The PDK used here is ASAP7 with modified .lib files: the timing, capacitance and power values were changed, while the .lef, .gds and wire RC files are unchanged. All results below are for the modified .lib, and differ from what the original PDK gives.

[config.mk]
export PLATFORM = asap7
export DESIGN_NAME = bcd_countdown_timer
export DESIGN_NICKNAME = d
export VERILOG_FILES = /design/src/rtl/bcd_countdown_timer.sv
export SDC_FILE = /design/constraint.sdc
export NUM_CORES = 1
export LEC_CHECK = 0
export BUFFER_PORTS_ARGS = -buffer_cell BUFx2_ASAP7_75t_R
export CAP_MARGIN = 20
export CORE_UTILIZATION = 37
export CORNER = TC
export DETAILED_ROUTE_END_ITERATION = 10
export PLACE_DENSITY_LB_ADDON = 0.2
export RECOVER_POWER = 100
export SETUP_SLACK_MARGIN = 5.0
export SYNTH_ARGS = -nofsm -noshare
export SYNTH_HDL_FRONTEND = slang
export SYNTH_SLANG_ARGS = --single-unit
export TC_NLDM_LIB_FILES = /design/modified/asap7sc7p5t_AO_RVT_TT_nldm_211120.lib /design/modified/asap7sc7p5t_INVBUF_RVT_TT_nldm_220122.lib /design/modified/asap7sc7p5t_OA_RVT_TT_nldm_211120.lib /design/modified/asap7sc7p5t_SIMPLE_RVT_TT_nldm_211120.lib /design/modified/asap7sc7p5t_SEQ_RVT_TT_nldm_220123.lib
[constraint.sdc]
# times in ps, capacitances in fF
create_clock -name slowclk -period 460 [get_ports slowclk]
set_clock_uncertainty 15 [all_clocks]
set_input_delay 23 -clock slowclk [delete_from_list [all_inputs] [get_ports slowclk]]
set_output_delay 23 -clock slowclk [all_outputs]
set_load 1 [all_outputs]
[src/rtl/bcd_countdown_timer.sv]
// BCD countdown timer: loadable multi-digit down-counter with run/pause control,
// one-shot or auto-reload expiry and a single-cycle done pulse.
module bcd_countdown_timer #(
  parameter int DIGITS      = 2,
  parameter int AUTO_RELOAD = 0
) (
  input  logic                  slowclk,
  input  logic                  rst,
  input  logic                  tick,
  input  logic                  load,
  input  logic [4*DIGITS-1:0]   load_val,
  input  logic                  start,
  input  logic                  pause,
  output logic [4*DIGITS-1:0]   count,
  output logic                  running,
  output logic                  paused,
  output logic                  done,
  output logic [1:0]            state_o
);

  localparam int W = 4 * DIGITS;

  // state_o encoding: 0 IDLE, 1 RUN, 2 PAUSED, 3 EXPIRED
  typedef enum logic [1:0] {
    ST_IDLE    = 2'd0,
    ST_RUN     = 2'd1,
    ST_PAUSED  = 2'd2,
    ST_EXPIRED = 2'd3
  } state_t;

  state_t         state_q;
  logic [W-1:0]   count_q;
  logic [W-1:0]   reload_q;
  logic           done_q;

  logic [W-1:0]   load_sat;
  logic [W-1:0]   count_dec;
  logic           borrow;
  logic           count_zero;
  logic           count_one;

  // Out-of-range digits clamp to 9 so the counter never holds a non-BCD nibble.
  always_comb begin
    load_sat = '0;
    for (int i = 0; i < DIGITS; i++) begin
      load_sat[4*i +: 4] = (load_val[4*i +: 4] > 4'd9) ? 4'd9 : load_val[4*i +: 4];
    end
  end

  // Borrow ripples through every digit within one cycle.
  always_comb begin
    count_dec = '0;
    borrow    = 1'b1;
    for (int i = 0; i < DIGITS; i++) begin
      if (borrow) begin
        if (count_q[4*i +: 4] == 4'd0) begin
          count_dec[4*i +: 4] = 4'd9;
        end else begin
          count_dec[4*i +: 4] = count_q[4*i +: 4] - 4'd1;
          borrow              = 1'b0;
        end
      end else begin
        count_dec[4*i +: 4] = count_q[4*i +: 4];
      end
    end
  end

  assign count_zero = (count_q == '0);
  assign count_one  = (count_q == W'(1));

  always_ff @(posedge slowclk) begin
    if (rst) begin
      state_q  <= ST_IDLE;
      count_q  <= '0;
      reload_q <= '0;
      done_q   <= 1'b0;
    end else begin
      done_q <= 1'b0;
      if (load) begin
        count_q  <= load_sat;
        reload_q <= load_sat;
        state_q  <= ST_IDLE;
      end else if (pause) begin
        if (state_q == ST_RUN) begin
          state_q <= ST_PAUSED;
        end
      end else if (start && (state_q == ST_IDLE || state_q == ST_PAUSED)) begin
        if (!count_zero) begin
          state_q <= ST_RUN;
        end
      end else if (tick && state_q == ST_RUN) begin
        if (count_one) begin
          done_q <= 1'b1;
          if (AUTO_RELOAD != 0) begin
            count_q <= reload_q;
          end else begin
            count_q <= '0;
            state_q <= ST_EXPIRED;
          end
        end else if (!count_zero) begin
          count_q <= count_dec;
        end
      end
    end
  end

  assign count   = count_q;
  assign done    = done_q;
  assign running = (state_q == ST_RUN);
  assign paused  = (state_q == ST_PAUSED);
  assign state_o = state_q;

endmodule

[asap7_excerpts/config.mk]
# Excerpt of asap7/config.mk
# The design's config.mk overrides what is set with ?=.
export DONT_USE_CELLS          = *x1p*_ASAP7* *xp*_ASAP7*
export DONT_USE_CELLS          += SDF* ICG*
export MIN_ROUTING_LAYER       ?= M2
export MIN_CLK_ROUTING_LAYER   ?= M4
export MAX_ROUTING_LAYER       ?= M7
[asap7_excerpts/tech.lef]
# Excerpt of asap7/lef/asap7_tech_1x_201209.lef
LAYER M2
  TYPE ROUTING ;
  DIRECTION HORIZONTAL ;
  WIDTH 0.018 ;
  PITCH 0.045 0.036 ;
END M2
LAYER M3
  TYPE ROUTING ;
  DIRECTION VERTICAL ;
  PITCH 0.036 ;
  WIDTH 0.018 ;
END M3
LAYER M4
  TYPE ROUTING ;
  DIRECTION HORIZONTAL ;
  PITCH 0.048 ;
  WIDTH 0.024 ;
END M4
LAYER M5
  TYPE ROUTING ;
  DIRECTION VERTICAL ;
  PITCH 0.048 ;
  WIDTH 0.024 ;
END M5
LAYER M6
  TYPE ROUTING ;
  DIRECTION HORIZONTAL ;
  PITCH 0.064 ;
  WIDTH 0.032 ;
END M6
LAYER M7
  TYPE ROUTING ;
  DIRECTION VERTICAL ;
  PITCH 0.064 ;
  WIDTH 0.032 ;
  TYPE ROUTING ;
  DIRECTION VERTICAL ;
END M7
# Excerpt of asap7/lef/asap7sc7p5t_28_R_1x_220121a.lef
SITE asap7sc7p5t
  CLASS CORE ;
  SIZE 0.054 BY 0.270 ;
END asap7sc7p5t
[asap7_excerpts/setRC.tcl]
# Excerpt of asap7/setRC.tcl
# kohm/um and fF/um, for estimates until the routed wires are extracted.
set_layer_rc -layer M2 -resistance 4.62311E-02 -capacitance 1.84542E-01
set_layer_rc -layer M3 -resistance 3.63251E-02 -capacitance 1.53955E-01
set_layer_rc -layer M4 -resistance 2.03083E-02 -capacitance 1.89434E-01
set_layer_rc -layer M5 -resistance 1.93005E-02 -capacitance 1.71593E-01
set_layer_rc -layer M6 -resistance 1.18619E-02 -capacitance 1.76146E-01
set_layer_rc -layer M7 -resistance 1.25311E-02 -capacitance 1.47030E-01
set_wire_rc -signal -resistance 3.23151E-02 -capacitance 1.73323E-01
set_wire_rc -clock -resistance 5.13971E-02 -capacitance 1.44549E-01
[asap7_excerpts/modified/cells.lib]
/* modified .lib: these are not the original PDK's values */
/* An excerpt, not the whole library; the values are the modified ones that the flow read. It holds,
   for a selection of cell families, the type with the most instances after synthesis (run 1). Some
   cells of the worst setup path after synthesis (run 1) are included. Delay tables are given for
   some arcs of that path, cut to the rows and columns near its slews and loads. Where several
   tables fit an arc's edges, the slowest sets its delay; tables that set no delay on this path are
   left out. The other tables are samples, cut to their first index points. Units and nominal
   conditions, the same in each file, are given once. Everything else is left out. */
/* /design/modified/asap7sc7p5t_AO_RVT_TT_nldm_211120.lib (modified) */
library (asap7sc7p5t_AO_RVT_TT_nldm_211120) {
  delay_model : table_lookup;
  capacitive_load_unit (1,ff);
  leakage_power_unit : "1pW";
  time_unit : "1ps";
  voltage_unit : "1V";
  input_threshold_pct_fall : 50;
  input_threshold_pct_rise : 50;
  nom_voltage : 0.7;
  output_threshold_pct_fall : 50;
  output_threshold_pct_rise : 50;
  slew_lower_threshold_pct_fall : 10;
  slew_lower_threshold_pct_rise : 10;
  slew_upper_threshold_pct_fall : 90;
  slew_upper_threshold_pct_rise : 90;
  lu_table_template (delay_template_7x7_x1) {
    variable_1 : input_net_transition;
    variable_2 : total_output_net_capacitance;
  }
  power_lut_template (power_template_7x7_x1) {
    variable_1 : input_transition_time;
    variable_2 : total_output_net_capacitance;
  }
  cell (AO21x1_ASAP7_75t_R) {
    area : 0.08748;
    pin (Y) {
      direction : output;
      function : "(A1 * A2) + (B)";
      timing () {
        related_pin : "B";
        timing_sense : positive_unate;
        timing_type : combinational;
        when : "(!A1 * A2)";
        cell_rise (delay_template_7x7_x1) {
          index_1 ("10, 20, 40");
          index_2 ("1.44, 2.88");
          values ( \
            "20.2798, 26.6588", \
            "23.5256, 29.9176", \
            "28.099, 34.5598" \
          );
        }
      }
    }
    pin (A1) {
      direction : input;
      capacitance : 0.572706;
    }
    pin (A2) {
      direction : input;
      capacitance : 0.587121;
    }
    pin (B) {
      direction : input;
      capacitance : 0.587859;
    }
  }
  cell (AOI21x1_ASAP7_75t_R) {
    area : 0.11664;
    leakage_power () {
      value : 71.097;
    }
    pin (Y) {
      direction : output;
      function : "(!A1 * !B) + (!A2 * !B)";
      internal_power () {
        related_pin : "B";
        when : "(!A1 * !A2)";
        rise_power (power_template_7x7_x1) {
          index_1 ("5, 10, 20");
          index_2 ("0.36, 0.72");
          values ( \
            "0.172487, 0.175171", \
            "0.16858, 0.171918", \
            "0.168402, 0.168361" \
          );
        }
      }
    }
    pin (A1) {
      direction : input;
      capacitance : 1.1459;
    }
    pin (A2) {
      direction : input;
      capacitance : 0.992188;
    }
    pin (B) {
      direction : input;
      capacitance : 1.1684;
    }
  }
}
/* /design/modified/asap7sc7p5t_INVBUF_RVT_TT_nldm_220122.lib (modified) */
library (asap7sc7p5t_INVBUF_RVT_TT_nldm_211120) {
  lu_table_template (delay_template_7x7_x1) {
    variable_1 : input_net_transition;
    variable_2 : total_output_net_capacitance;
  }
  cell (BUFx2_ASAP7_75t_R) {
    area : 0.0729;
    leakage_power () {
      value : 102.319;
    }
    pin (Y) {
      direction : output;
      function : "A";
      timing () {
        related_pin : "A";
        timing_sense : positive_unate;
        timing_type : combinational;
        cell_rise (delay_template_7x7_x1) {
          index_1 ("5, 10, 20");
          index_2 ("1.44, 2.88, 5.76");
          values ( \
            "29.3079, 35.0459, 45.386", \
            "32.3843, 38.0018, 48.5313", \
            "37.9752, 43.6307, 53.925" \
          );
        }
      }
    }
    pin (A) {
      direction : input;
      capacitance : 0.502222;
    }
  }
  cell (INVx1_ASAP7_75t_R) {
    area : 0.04374;
    leakage_power () {
      value : 26.6026;
    }
    pin (Y) {
      direction : output;
      function : "!A";
      timing () {
        related_pin : "A";
        timing_sense : negative_unate;
        timing_type : combinational;
        cell_rise (delay_template_7x7_x1) {
          index_1 ("5, 10");
          index_2 ("0.72, 1.44");
          values ( \
            "8.84115, 12.5968", \
            "11.1352, 14.8684" \
          );
        }
      }
    }
    pin (A) {
      direction : input;
      capacitance : 0.502142;
    }
  }
}
/* /design/modified/asap7sc7p5t_OA_RVT_TT_nldm_211120.lib (modified) */
library (asap7sc7p5t_OA_RVT_TT_nldm_211120) {
  lu_table_template (delay_template_7x7_x1) {
    variable_1 : input_net_transition;
    variable_2 : total_output_net_capacitance;
  }
  cell (OA211x2_ASAP7_75t_R) {
    area : 0.11664;
    leakage_power () {
      value : 99.821;
    }
    pin (Y) {
      direction : output;
      function : "(A1 * B * C) + (A2 * B * C)";
      timing () {
        related_pin : "A1";
        timing_sense : positive_unate;
        timing_type : combinational;
        cell_rise (delay_template_7x7_x1) {
          index_1 ("5, 10, 20");
          index_2 ("1.44, 2.88, 5.76");
          values ( \
            "27.8726, 32.3084, 39.7144", \
            "29.3655, 33.8069, 41.2041", \
            "32.6447, 37.07, 44.4454" \
          );
        }
      }
    }
    pin (A1) {
      direction : input;
      capacitance : 0.395355;
    }
    pin (A2) {
      direction : input;
      capacitance : 0.418695;
    }
    pin (B) {
      direction : input;
      capacitance : 0.318988;
    }
    pin (C) {
      direction : input;
      capacitance : 0.327608;
    }
  }
}
/* /design/modified/asap7sc7p5t_SIMPLE_RVT_TT_nldm_211120.lib (modified) */
library (asap7sc7p5t_SIMPLE_RVT_TT_nldm_211120) {
  lu_table_template (delay_template_7x7_x1) {
    variable_1 : input_net_transition;
    variable_2 : total_output_net_capacitance;
  }
  power_lut_template (power_template_7x7_x1) {
    variable_1 : input_transition_time;
    variable_2 : total_output_net_capacitance;
  }
  cell (AND4x1_ASAP7_75t_R) {
    area : 0.10206;
    leakage_power () {
      value : 47.9065;
    }
    pin (Y) {
      direction : output;
      function : "(A * B * C * D)";
    }
    pin (A) {
      direction : input;
      capacitance : 0.499481;
    }
    pin (B) {
      direction : input;
      capacitance : 0.464118;
    }
    pin (C) {
      direction : input;
      capacitance : 0.461415;
    }
    pin (D) {
      direction : input;
      capacitance : 0.476934;
    }
  }
  cell (AND4x2_ASAP7_75t_R) {
    area : 0.11664;
    pin (Y) {
      direction : output;
      function : "(A * B * C * D)";
      timing () {
        related_pin : "D";
        timing_sense : positive_unate;
        timing_type : combinational;
        cell_rise (delay_template_7x7_x1) {
          index_1 ("20, 40");
          index_2 ("1.44, 2.88, 5.76, 11.52");
          values ( \
            "49.8898, 56.0512, 66.0221, 82.954", \
            "53.4603, 59.6241, 69.5895, 86.5159" \
          );
        }
      }
    }
    pin (A) {
      direction : input;
      capacitance : 0.499046;
    }
    pin (B) {
      direction : input;
      capacitance : 0.46297;
    }
    pin (C) {
      direction : input;
      capacitance : 0.460894;
    }
    pin (D) {
      direction : input;
      capacitance : 0.475285;
    }
  }
  cell (AND5x1_ASAP7_75t_R) {
    area : 0.11664;
    pin (Y) {
      direction : output;
      function : "(A * B * C * D * E)";
      timing () {
        related_pin : "E";
        timing_sense : positive_unate;
        timing_type : combinational;
        cell_rise (delay_template_7x7_x1) {
          index_1 ("20, 40");
          index_2 ("5.76, 11.52");
          values ( \
            "82.1709, 112.766", \
            "85.4894, 116.109" \
          );
        }
      }
    }
    pin (A) {
      direction : input;
      capacitance : 0.432981;
    }
    pin (B) {
      direction : input;
      capacitance : 0.392836;
    }
    pin (C) {
      direction : input;
      capacitance : 0.392057;
    }
    pin (D) {
      direction : input;
      capacitance : 0.393265;
    }
    pin (E) {
      direction : input;
      capacitance : 0.42422;
    }
  }
  cell (AND5x2_ASAP7_75t_R) {
    area : 0.2916;
    pin (Y) {
      direction : output;
      function : "(A * B * C * D * E)";
      timing () {
        related_pin : "D";
        timing_sense : positive_unate;
        timing_type : combinational;
        cell_rise (delay_template_7x7_x1) {
          index_1 ("10, 20");
          index_2 ("5.76, 11.52");
          values ( \
            "65.7886, 82.8516", \
            "68.6577, 85.712" \
          );
        }
      }
    }
    pin (A) {
      direction : input;
      capacitance : 0.837829;
    }
    pin (B) {
      direction : input;
      capacitance : 0.797136;
    }
    pin (C) {
      direction : input;
      capacitance : 0.821367;
    }
    pin (D) {
      direction : input;
      capacitance : 0.795999;
    }
    pin (E) {
      direction : input;
      capacitance : 0.785345;
    }
  }
  cell (NAND2x1_ASAP7_75t_R) {
    area : 0.08748;
    leakage_power () {
      value : 37.4066;
    }
    pin (Y) {
      direction : output;
      function : "(!A) + (!B)";
      timing () {
        related_pin : "A";
        timing_sense : negative_unate;
        timing_type : combinational;
        cell_rise (delay_template_7x7_x1) {
          index_1 ("5, 10, 20");
          index_2 ("0.72, 1.44, 2.88");
          values ( \
            "10.4809, 13.4747, 19.314", \
            "12.2134, 15.3055, 21.1254", \
            "15.9082, 18.942, 24.834" \
          );
        }
      }
    }
    pin (A) {
      direction : input;
      capacitance : 0.980281;
    }
    pin (B) {
      direction : input;
      capacitance : 0.980428;
    }
  }
  cell (NOR2x1_ASAP7_75t_R) {
    area : 0.08748;
    leakage_power () {
      value : 54.1614;
    }
    pin (Y) {
      direction : output;
      function : "(!A * !B)";
      timing () {
        related_pin : "A";
        timing_sense : negative_unate;
        timing_type : combinational;
        cell_rise (delay_template_7x7_x1) {
          index_1 ("5, 10");
          index_2 ("0.72, 1.44");
          values ( \
            "13.3894, 17.437", \
            "15.5586, 19.6382" \
          );
        }
      }
    }
    pin (A) {
      direction : input;
      capacitance : 0.851156;
    }
    pin (B) {
      direction : input;
      capacitance : 0.864603;
    }
  }
  cell (OR3x1_ASAP7_75t_R) {
    area : 0.08748;
    leakage_power () {
      value : 63.2234;
    }
    pin (Y) {
      direction : output;
      function : "(A) + (B) + (C)";
      timing () {
        related_pin : "C";
        timing_sense : positive_unate;
        timing_type : combinational;
        cell_rise (delay_template_7x7_x1) {
          index_1 ("5, 10, 20, 40");
          index_2 ("0.72, 1.44, 2.88");
          values ( \
            "20.3851, 24.8331, 33.2326", \
            "22.8999, 27.3974, 35.8099", \
            "27.3891, 31.8235, 40.2223", \
            "33.8123, 38.3054, 46.7661" \
          );
        }
      }
      internal_power () {
        related_pin : "C";
        rise_power (power_template_7x7_x1) {
          index_1 ("5, 10");
          index_2 ("0.72, 1.44");
          values ( \
            "0.0811427, 0.0845376", \
            "0.0781509, 0.0814828" \
          );
        }
      }
    }
    pin (A) {
      direction : input;
      capacitance : 0.520528;
    }
    pin (B) {
      direction : input;
      capacitance : 0.486695;
    }
    pin (C) {
      direction : input;
      capacitance : 0.486946;
    }
  }
  cell (XNOR2x2_ASAP7_75t_R) {
    area : 0.16038;
    leakage_power () {
      value : 92.2494;
    }
    pin (Y) {
      direction : output;
      function : "(A * B) + (!A * !B)";
      timing () {
        related_pin : "A";
        timing_sense : positive_unate;
        timing_type : combinational;
        when : "B";
        cell_rise (delay_template_7x7_x1) {
          index_1 ("5, 10");
          index_2 ("1.44, 2.88");
          values ( \
            "27.2598, 31.8603", \
            "28.6971, 33.297" \
          );
        }
      }
    }
    pin (A) {
      direction : input;
      capacitance : 0.826757;
    }
    pin (B) {
      direction : input;
      capacitance : 0.799296;
    }
  }
}
/* /design/modified/asap7sc7p5t_SEQ_RVT_TT_nldm_220123.lib (modified) */
library (asap7sc7p5t_SEQ_RVT_TT_nldm_220123) {
  lu_table_template (delay_template_7x7) {
    variable_1 : input_net_transition;
    variable_2 : total_output_net_capacitance;
  }
  power_lut_template (passive_power_template_7x1) {
    variable_1 : input_transition_time;
  }
  cell (DFFHQNx1_ASAP7_75t_R) {
    area : 0.2916;
    leakage_power () {
      value : 172.303;
    }
    pin (QN) {
      direction : output;
      function : "IQN";
      timing () {
        related_pin : "CLK";
        timing_sense : non_unate;
        timing_type : rising_edge;
        cell_rise (delay_template_7x7) {
          index_1 ("5, 10, 20");
          index_2 ("0.72, 1.44, 2.88, 5.76");
          values ( \
            "47.3545, 52.2761, 60.2918, 73.7325", \
            "49.0974, 54.0246, 62.0421, 75.4809", \
            "52.3883, 57.3169, 65.3335, 78.7734" \
          );
        }
      }
    }
    pin (CLK) {
      direction : input;
      capacitance : 0.498473;
      internal_power () {
        when : "(!D * !QN)";
        fall_power (passive_power_template_7x1) {
          index_1 ("5, 10");
          values ( \
            "0.614006, 0.610333" \
          );
        }
      }
    }
    pin (D) {
      direction : input;
      capacitance : 0.586763;
    }
    ff (IQN,IQNN) {
      clocked_on : "CLK";
      next_state : "!D";
    }
  }
}
Results with the modified .lib:
== Cells and area after synthesis (run 1), for the excerpt's cell types ==
Cells by type
  INVx1: number 17, total area 0.744 µm²
  AOI21x1: number 12, total area 1.400 µm²
  DFFHQNx1: number 11, total area 3.208 µm²
  OR3x1: number 11, total area 0.962 µm²
  OA211x2: number 7, total area 0.816 µm²
  AO21x1: number 6, total area 0.525 µm²
  NAND2x1: number 6, total area 0.525 µm²
  AND4x1: number 5, total area 0.510 µm²
  BUFx2: number 5, total area 0.364 µm²
  XNOR2x2: number 2, total area 0.321 µm²
  AND5x1: number 2, total area 0.233 µm²
  NOR2x1: number 2, total area 0.175 µm²
  AND5x2: number 1, total area 0.292 µm²
  AND4x2: number 1, total area 0.117 µm²
  other types (12): number 19, total area 2.070 µm²
  total: number 107, total area 12.262 µm²

== Cell delays on the worst setup path before layout (run 1) ==
OpenSTA, ideal clock, no wires.
Start of the path
  path type: flip-flop to flip-flop
  launch clock arrival: 0.0 ps
Arc by arc
  DFFHQNx1: arc CLK -> QN, edges rise -> rise, input transition 0.0 ps, fanout 4, load 2.39 fF, cell delay 55.8 ps
  AND4x2: arc D -> Y, edges rise -> rise, input transition 33.3 ps, fanout 5, load 3.10 fF, cell delay 59.2 ps
  AND5x1: arc E -> Y, edges rise -> rise, input transition 31.8 ps, fanout 4, load 2.14 fF, cell delay 64.9 ps
  AO21x1: arc B -> Y, edges rise -> rise, input transition 37.9 ps, fanout 2, load 1.46 fF, cell delay 27.7 ps
  OR3x1: arc C -> Y, edges rise -> rise, input transition 19.3 ps, fanout 1, load 0.80 fF, cell delay 27.6 ps
  AND5x2: arc D -> Y, edges rise -> rise, input transition 16.4 ps, fanout 1, load 0.59 fF, cell delay 52.3 ps
End of the path
  data arrival time: 287.4 ps
  data required time: 423.5 ps
  path slack: 136.1 ps

Results with the modified .lib:
==> results of run 1 <==
[sequential cells by signal, summed over array words and instances (netlist names)]
signal	cells
count	8
done	1
state_o	2
[tightest hold or removal path, delay by kind of cell]
| kind | cells | cell delay [ps] |
|---|---|---|
| buffers and inverters | 2 | 68 |
| AO/OA/AOI/OAI | 1 | 15 |
[worst paths after layout]
| check | to | slack [ps] | depth (start not counted) |
|---|---|---|---|
| min reg2reg | state_o[1] | 76 | 3 |
| max reg2reg | count[6] | 102 | 6 |
| min | count[4] | -1 | 3 |
| max | count[6] | 102 | 6 |
[logic make-up after synthesis]
kind of cell           Yosys count
XOR/XNOR                         3
flip-flops                      11
AND/OR/NAND/NOR                 35
AO/OA/AOI/OAI                   31
buffers and inverters           27
[metal layers]
metal / vias up / part of all wire [%] / GRT usage [%]
M3: 51 / 48 / 11.71
M6: 0 / 0 / 0
M2: 544 / 37 / 12.13
M1: 437 / - / -
M5: 0 / 4.2 / 1.744
M7: - / 0 / 0
M4: 15 / 10 / 2.381
[what timing repair did]
action / 4_1_cts / 5_1_grt
resized for setup: 0 / 0
hold endpoints to repair: 10 / 0
hold buffers: 11 / 0
setup endpoints to repair: 0 / 0
[area by class of cell]
| class | instances | area [um^2] |
|---|---|---|
| clock buffers | 3 | 0.2187 |
| clock inverters | 1 | 0.04374 |
| fillers | 196 | 16.83 |
| inverters | 19 | 0.8311 |
| multi-input cells | 69 | 7.407 |
| flip-flops and latches | 11 | 3.208 |
| well taps | 42 | 1.225 |
| repair buffers | 37 | 2.697 |
[where the power goes]
group	total [mW]	internal [mW]	leakage, nW	switching [mW]
sequential	0.0344	0.0322	1.85	0.00215
combinational	0.0235	0.0109	5.83	0.0126
clock	0.0157	0.00526	0.167	0.0104
total	0.0736	0.0484	7.85	0.0252
[metrics by stage]
stage / power (mW) / utilization [%]
6_report: 0.07358 / 48.16
3_3_place_gp: 0.05808 / 45.10
3_5_place_dp: 0.05829 / 45.10
2_1_floorplan: 0.05381 / -
5_1_grt: 0.07592 / 48.16
4_1_cts: 0.07397 / 48.38
[placed cells by master, fill, tap and decap left out, types with 3 or more instances in the layout]
master | Yosys | layout
BUFx2 | 5 | 40
NAND2x1 | 6 | 6
AND4x1 | 5 | 6
AND3x1 | 3 | 3
AND2x2 | 3 | 3
OR3x1 | 11 | 11
OA211x2 | 7 | 7
AOI21x1 | 12 | 12
DFFHQNx1 | 11 | 11
INVx1 | 17 | 20
AO21x1 | 6 | 6
==> flow_summary_export.csv, run 1 <==
group,metric,value,unit
outcome,outcome,"finished with violations",
outcome,violations,"hold timing",
critical_path,crit_path_end_kind,"flip-flop",
clocking,clock_latency,73,ps
critical_path,crit_path_start_kind,"flip-flop",
sta,final_max_slew_viol_count,0,
detailed_routing,avgViaCountPerCell,5.753,
final_layout,area_growth_syn_to_layout,27.47,%
floorplan,rows,21,
clocking,cts-root-buf,"BUFx2",
synthesis,ys_top_cells_by_area,"DFFHQNx1, AOI21x1, OR3x1, OA211x2, INVx1",
place,dpl-instance-area,14.64,um^2
critical_path,cp.required,507,ps
place,place_inst,167,
synthesis,synth_cell_types,26,
synthesis,synth_compound_area_share,28.06,%
global_route,grt-ovfl-total,0,
critical_path,cpMostUsedCell,"AOI21x1",
critical_path,cp_max_fo,9,
sta,max_freq,2794,MHz
sta,fin_setup_tns,0,ps
global_route,grt_use_total,5.728,%
power,power_density,4708,mW/mm^2
sta,finalSetupViolCount,0,
min_path,min_path_type,"primary input to flip-flop",
detailed_routing,vias,1047,
clocking,cts_setup_buffers,0,
detailed_routing,wl_m3,128,um
critical_path,crit_slowest_cell,"DFFHQNx1",
synthesis,yosys-top-cells-count,"INVx1, AOI21x1, DFFHQNx1, OR3x1, OA211x2",
floorplan,die_area,60.16,um^2
synthesis,synthXorXnorAreaFrac,3.924,%
run,drv_cap,0,
floorplan,die_width,7.756,um
clocking,cts.sinks,11,
detailed_routing,ant_nets,0,
global_route,grt_max_degree,15,
sta,slew_headroom,69.47,%
critical_path,worstPathCellList,"AND3x1 > AND5x1 > AOI21x1 > OR3x1 > AOI21x1 > BUFx2",
critical_path,crit_buf_inv,1,
detailed_routing,routed_wl,265,um
synthesis,synth_comb_area_leader,"simple AND/OR/NAND/NOR gates",
sta,worst_pin_slew,97.71,ps
critical_path,crit_arrival,405,ps
synthesis,synth_warnings,1,
synthesis,syn_area_per_cell,0.1146,um^2
global_route,grt_pass1_vias,1021,
clocking,cts_tree,"built",
detailed_routing,wl_m4,27,um
final_layout,nets,155,
sta,fin_crit_sh,77.81,%
detailed_routing,drc_errors,0,
final_layout,stdcell_count,182,
critical_path,max_stage_delay,86,ps
synthesis,synth_async_sr_flop_share,0,%
floorplan,core_area,32.46,um^2
sta,finalHoldViolations,2,
global_route,grt_pass1_wl,439,um
clocking,cts.clk_slew.worst_paths,41,ps
floorplan,die_y,7.756,um
floorplan,initial_core_util,37.78,%
synthesis,yosysTopAreaCell,"DFFHQNx1",
synthesis,netlist_area,12.26,um^2
floorplan,ios,27,
synthesis,synthSimpleGateAreaFrac,28.54,%
synthesis,synth-seq-cells,11,
place,portBuffers,26,
critical_path,cp_top_family,"simple AND/OR/NAND/NOR gates",
min_path,hp-start,"rst",
synthesis,synth_fa_ha_area_share,0,%
final_layout,stdcell_area,15.63,um^2
sta,layout_setup_ws,102.1,ps
place,place_ws,124.9,ps
synthesis,yosysMostFrequentCell,"INVx1",
synthesis,yosysTopAreaCellShare,26.16,%
synthesis,netlist_instances,107,
final_layout,drive_above_1_share,40.00,%
synthesis,synthFlopType,"DFFHQNx1",
final_layout,diodes,0,
detailed_routing,drtIter0Drc,14,
place,post-dp-hpwl,206.4,um
clocking,clockBufferDepth,2,
clocking,h-tree-depth,1,
detailed_routing,firstDrtPassIters,2,
power,leakage,7.846,nW
synthesis,syn_nets,121,
sta,hold_slack,-1.424,ps
detailed_routing,wl_per_cell,1.456,um
power,vdd_ir_drop_max,2.037,mV
place,gp_congestion,0.4597,
critical_path,r2r-start,"count[1]",
sta,rsz0062_at_grt,"no",
clocking,cts_buffers,3,
critical_path,crit_start,"count[1]",
critical_path,critPathKind,"flip-flop to flip-flop",
detailed_routing,m2_length,98,um
synthesis,ys_seq_area_share,26.16,%
sta,finalCriticalPeriod,357.9,ps
(Power assumes the default switching activity.)
==> run 2: changes to the inputs <==
clock period = 376 ps   (was 460 ps; I/O delays follow)
Results with the modified .lib:
==> run 2 against run 1 <==
Net effect:
- fmax up 4.6%
- via count increased by 3.5%
- the run now ends clean
- hold slack gained 6.1 ps
- register-to-register slack got worse by 68 ps
- die area did not move
- combinational power increased by 25%
==> flow_summary_export.csv, run 2 (same netlist as run 1, synthesis figures left out) <==
group,metric,value,unit
floorplan,initial_core_util,37.78,%
detailed_routing,wl_per_cell,1.492,um
detailed_routing,drtIter0Drc,12,
sta,rsz0062_at_grt,"no",
power,leakage,7.993,nW
final_layout,drive_above_1_share,41.26,%
detailed_routing,drc_errors,0,
detailed_routing,avgViaCountPerCell,5.859,
sta,max_freq,2921,MHz
clocking,cts_resized,0,
sta,final_max_slew_viol_count,0,
power,power_switching,30.87,uW
power,p_int,59.54,uW
final_layout,postLayoutCoreUtil,48.83,%
outcome,outcome,"completed",
power,power_density,5705,mW/mm^2
critical_path,cp.required,421,ps
floorplan,die_width,7.756,um
clocking,clock_latency,73,ps
floorplan,ios,27,
clocking,cts_buffers,3,
power,power.share.switching,34.14,%
clocking,cts-root-buf,"BUFx2",
critical_path,crit_path_start_kind,"flip-flop",
sta,finalHoldViolations,0,
power,vdd_ir_drop_max,2.757,mV
clocking,clockBufferDepth,2,
final_layout,largest_reg_flops,8,
critical_path,crit_arrival,387,ps
detailed_routing,firstDrtPassIters,2,
place,post-dp-hpwl,204.1,um
sta,worst_pin_slew,98.99,ps
clocking,h-tree-depth,1,
final_layout,stdcell_count,185,
critical_path,cp_max_fo,5,
final_layout,layout_common_cells,"BUFx2, INVx1, AOI21x1",
place,portBuffers,26,
detailed_routing,ant_nets,0,
detailed_routing,vias,1084,
power,combPwrFrac,32.5,%
clocking,cts.clk_slew.worst_paths,39,ps
detailed_routing,wl_m3,132,um
sta,fin_crit_sh,91.05,%
floorplan,rows,21,
sta,slew_headroom,69.06,%
global_route,grt_pass1_wl,450,um
sta,finalSetupViolCount,0,
sta,finalCriticalPeriod,342.3,ps
final_layout,final_common_cell,"BUFx2",
run,drv_cap,0,
global_route,grt_use_total,5.935,%
detailed_routing,routed_wl,276,um
final_layout,diodes,0,
final_layout,fillers,191,
global_route,grt-ovfl-total,0,
power,clkPwrFrac,21.1,%
place,place_inst,167,
place,place_ws,41.30,ps
clocking,hold_buffers,14,
clocking,cts_tree,"built",
sta,fin_setup_tns,0,ps
min_path,min_path_type,"primary input to flip-flop",
detailed_routing,wl_m4,23,um
global_route,grt_max_degree,15,
critical_path,critPathKind,"flip-flop to flip-flop",
sta,layout_setup_ws,33.67,ps
floorplan,die_y,7.756,um
place,gp_congestion,0.4584,
power,p_seq_share,46.5,%
floorplan,die_area,60.16,um^2
critical_path,crit_path_end_kind,"flip-flop",
detailed_routing,m2_length,108,um
clocking,cts_setup_buffers,0,
global_route,grt_pass1_vias,1069,
final_layout,nets,158,
final_layout,area_growth_syn_to_layout,29.25,%
floorplan,core_area,32.46,um^2
clocking,cts.sinks,11,
==> run 2: area by class of cell <==
cell class	instances	area, um^2	area share, %
Clock inverter	1	0.04374	0.2760
Multi-Input combinational cell	69	7.407	46.73
Inverter	19	0.8311	5.244
Clock buffer	3	0.2187	1.380
Sequential cell	11	3.208	20.24
Timing Repair Buffer	40	2.916	18.40
Tap cell	42	1.225	7.728
==> run 2: worst max-delay path, stage by stage (launching register included) <==
cell      delay [ps]
DFFHQNx1          68
AND4x1            64
AND5x1            70
AO21x1            29
OR3x1             29
AND5x2            53
==> run 2: power by group through the flow <==
stage / combinational [mW] / sequential, mW / clock, mW
floorplan: 0.0229 / 0.0429 / 0
global placement: 0.0273 / 0.0437 / 0
detailed placement: 0.0274 / 0.0438 / 0
CTS: 0.0296 / 0.0421 / 0.0196
global route: 0.0311 / 0.0422 / 0.0207
finish: 0.0293 / 0.0420 / 0.0190
==> run 2: path summary, 6_finish.rpt <==
path | startpoint | to | slack (ps) | depth (start not counted)
worst max register to register | count[4] | count[5] | 34 | 5
worst min register to register | count[7] | count[7] | 76 | 3
worst min-delay path | load_val[3] | count[3] | 5 | 3
worst max-delay path | count[4] | count[5] | 34 | 5
==> run 2: metal layers <==
layer | share of wire [%] | GRT usage (%) | vias to the layer above
M7 | 0 | 0 | -
M6 | 0 | 0 | 0
M5 | 4.0 | 2.326 | 0
M4 | 8.3 | 2.031 | 16
M3 | 48 | 12.15 | 53
M2 | 39 | 12.49 | 572
M1 | - | - | 443
==> run 2: metrics by stage <==
step / power [mW] / hold WS, ps / cell area [um^2]
floorplan: 0.06583 / 25.04 / 12.26
detailed placement: 0.07117 / 52.02 / 14.64
global route: 0.09404 / 2.366 / 15.85
CTS: 0.09130 / 2.755 / 15.92
global placement: 0.07104 / 51.68 / 14.64
finish: 0.09042 / 4.647 / 15.85
==> run 3: changes to the inputs <==
CORE_UTILIZATION = 52   (was 37)
Results with the modified .lib:
==> run 3 against run 2 <==
Net effect:
- sequential power hardly changed
- clock power down 3%
- final area fell by 1.9%
- register-to-register slack worse by 19 ps
- highest routed layer unchanged
- combinational power hardly changed
- fmax decreased by 5.3%
- routed wire length up 2.5%
- first-iteration DRC count rose by 92%
- utilization increased by 22 points
==> flow_summary_export.csv, run 3 (same netlist as run 1, synthesis figures left out) <==
group,metric,value,unit
power,p_seq_share,46.7,%
floorplan,rows,17,
detailed_routing,drc_errors,0,
detailed_routing,firstDrtPassIters,2,
floorplan,ios,27,
final_layout,layout_common_cells,"BUFx2, INVx1, AOI21x1",
place,place_ws,40.06,ps
place,dpl-instance-area,14.41,um^2
clocking,clock_latency,73,ps
final_layout,stdcell_count,176,
place,post-dp-hpwl,204.2,um
critical_path,timing.rr.end,"count[2]",
final_layout,final_common_cell,"BUFx2",
floorplan,core_area,22.06,um^2
clocking,clockBufferDepth,2,
power,power_switching,30.63,uW
critical_path,crit_path_start_kind,"flip-flop",
place,gp_congestion,0.4992,
sta,finalSetupViolCount,0,
min_path,min_path_type,"primary input to flip-flop",
detailed_routing,routed_wl,283,um
place,place_inst,159,
clocking,cts_buffers,3,
sta,fin_crit_sh,96.09,%
critical_path,cp.required,426,ps
final_layout,fillers,135,
final_layout,diodes,0,
sta,finalHoldViolations,0,
clocking,cts_tree,"built",
sta,final_max_slew_viol_count,0,
power,vdd_ir_drop_max,1.988,mV
critical_path,crit_arrival,411,ps
power,clkPwrFrac,20.5,%
critical_path,crit_path_end_kind,"flip-flop",
power,finalPower,90.06,uW
floorplan,die_y,6.855,um
place,portBuffers,26,
global_route,grt_pass1_wl,457,um
clocking,cts.clk_slew.worst_paths,38,ps
detailed_routing,vias,1150,
final_layout,drive_above_1_share,40.85,%
detailed_routing,ant_nets,0,
final_layout,area_growth_syn_to_layout,26.75,%
power,p_int,59.42,uW
clocking,h-tree-depth,1,
sta,rsz0062_at_grt,"no",
floorplan,initial_core_util,55.58,%
floorplan,die_area,46.99,um^2
critical_path,r2r_cells,6,
power,power_density,5794,mW/mm^2
clocking,cts_setup_buffers,0,
outcome,outcome,"completed",
critical_path,crit_path_end,"count[2]",
floorplan,die_width,6.855,um
run,drv_cap,0,
critical_path,crit_start,"state_o[0]",
final_layout,nets,157,
detailed_routing,drtIter0Drc,23,
sta,slew_headroom,68.99,%
power,combPwrFrac,32.8,%
sta,fin_setup_tns,0,ps
sta,layout_setup_ws,14.70,ps
global_route,grt-ovfl-total,0,
global_route,grt_max_degree,15,
clocking,cts.sinks,11,
sta,finalCriticalPeriod,361.3,ps
power,power.share.switching,34.01,%
power,leakage,7.977,nW
min_path,holdPathStages,4,
detailed_routing,wl_per_cell,1.608,um
detailed_routing,avgViaCountPerCell,6.534,
critical_path,critPathKind,"flip-flop to flip-flop",
sta,max_freq,2768,MHz
clocking,cts-root-buf,"BUFx2",
final_layout,largest_reg_flops,8,
sta,worst_pin_slew,99.22,ps
critical_path,r2r_slack,15,ps
final_layout,stdcell_area,15.54,um^2
critical_path,r2r-start,"state_o[0]",
global_route,grt_use_total,7.400,%
critical_path,cp_max_fo,8,
global_route,grt_pass1_vias,1075,
-- run 3: cell count changes in the layout (fill, tap and decap cells not counted), sizes merged --
cell,change
BUF,-1
-- run 3: area by class of cell --
type / count / area [um^2] / area share, %
Inverter: 19 / 0.8311 / 5.347
Clock inverter: 1 / 0.04374 / 0.2814
Multi-Input combinational cell: 69 / 7.407 / 47.65
Tap cell: 34 / 0.9914 / 6.379
Sequential cell: 11 / 3.208 / 20.64
Timing Repair Buffer: 39 / 2.843 / 18.29
Clock buffer: 3 / 0.2187 / 1.407
-- run 3: worst min-delay path by stage --
stage | endpoint | startpoint
final | count[7] | load_val[7]
after detailed placement | count[2] | rst
after global routing | count[7] | load_val[7]
after CTS | count[7] | load_val[7]
after floorplan | count[2] | load
after global placement | count[4] | rst
-- run 3: critical path: stages, from the launching register on --
cell and delay (ps):
DFFHQNx1 66, INVx1 38, AND4x1 87, AOI21x1 40, OR3x1 56, AOI21x1 15, BUFx2 34
-- run 3: per-stage QoR --
stage	utilization (%)	hold WS (ps)
global placement	65.30	51.28
CTS	70.79	1.369
global route	70.46	1.105
finish	70.46	0.8339
detailed placement	65.30	52.46
floorplan	-	25.04
-- run 3: power groups by stage --
stage	combinational, mW	sequential, mW	clock, mW
after floorplan	0.0229	0.0429	0
after global placement	0.0271	0.0437	0
after detailed placement	0.0274	0.0438	0
after CTS	0.0294	0.0421	0.0186
after global routing	0.0308	0.0423	0.0196
final	0.0295	0.0421	0.0185
-- run 3: timing repair --
| action | 4_1_cts | 5_1_grt |
|---|---|---|
| endpoints found under the hold margin | 10 | 0 |
| hold buffers | 13 | 0 |
| resized for setup | 0 | 0 |
-- run 3: per-layer routing --
layer	wire length, um	share of wire (%)	track usage (%)	vias up
M7	0	0	0	-
M1	-	-	-	441
M2	92	33	14.11	593
M3	151	53	16.18	92
M5	13	4.6	2.627	0
M6	0	0	0	0
M4	26	9.2	2.830	24
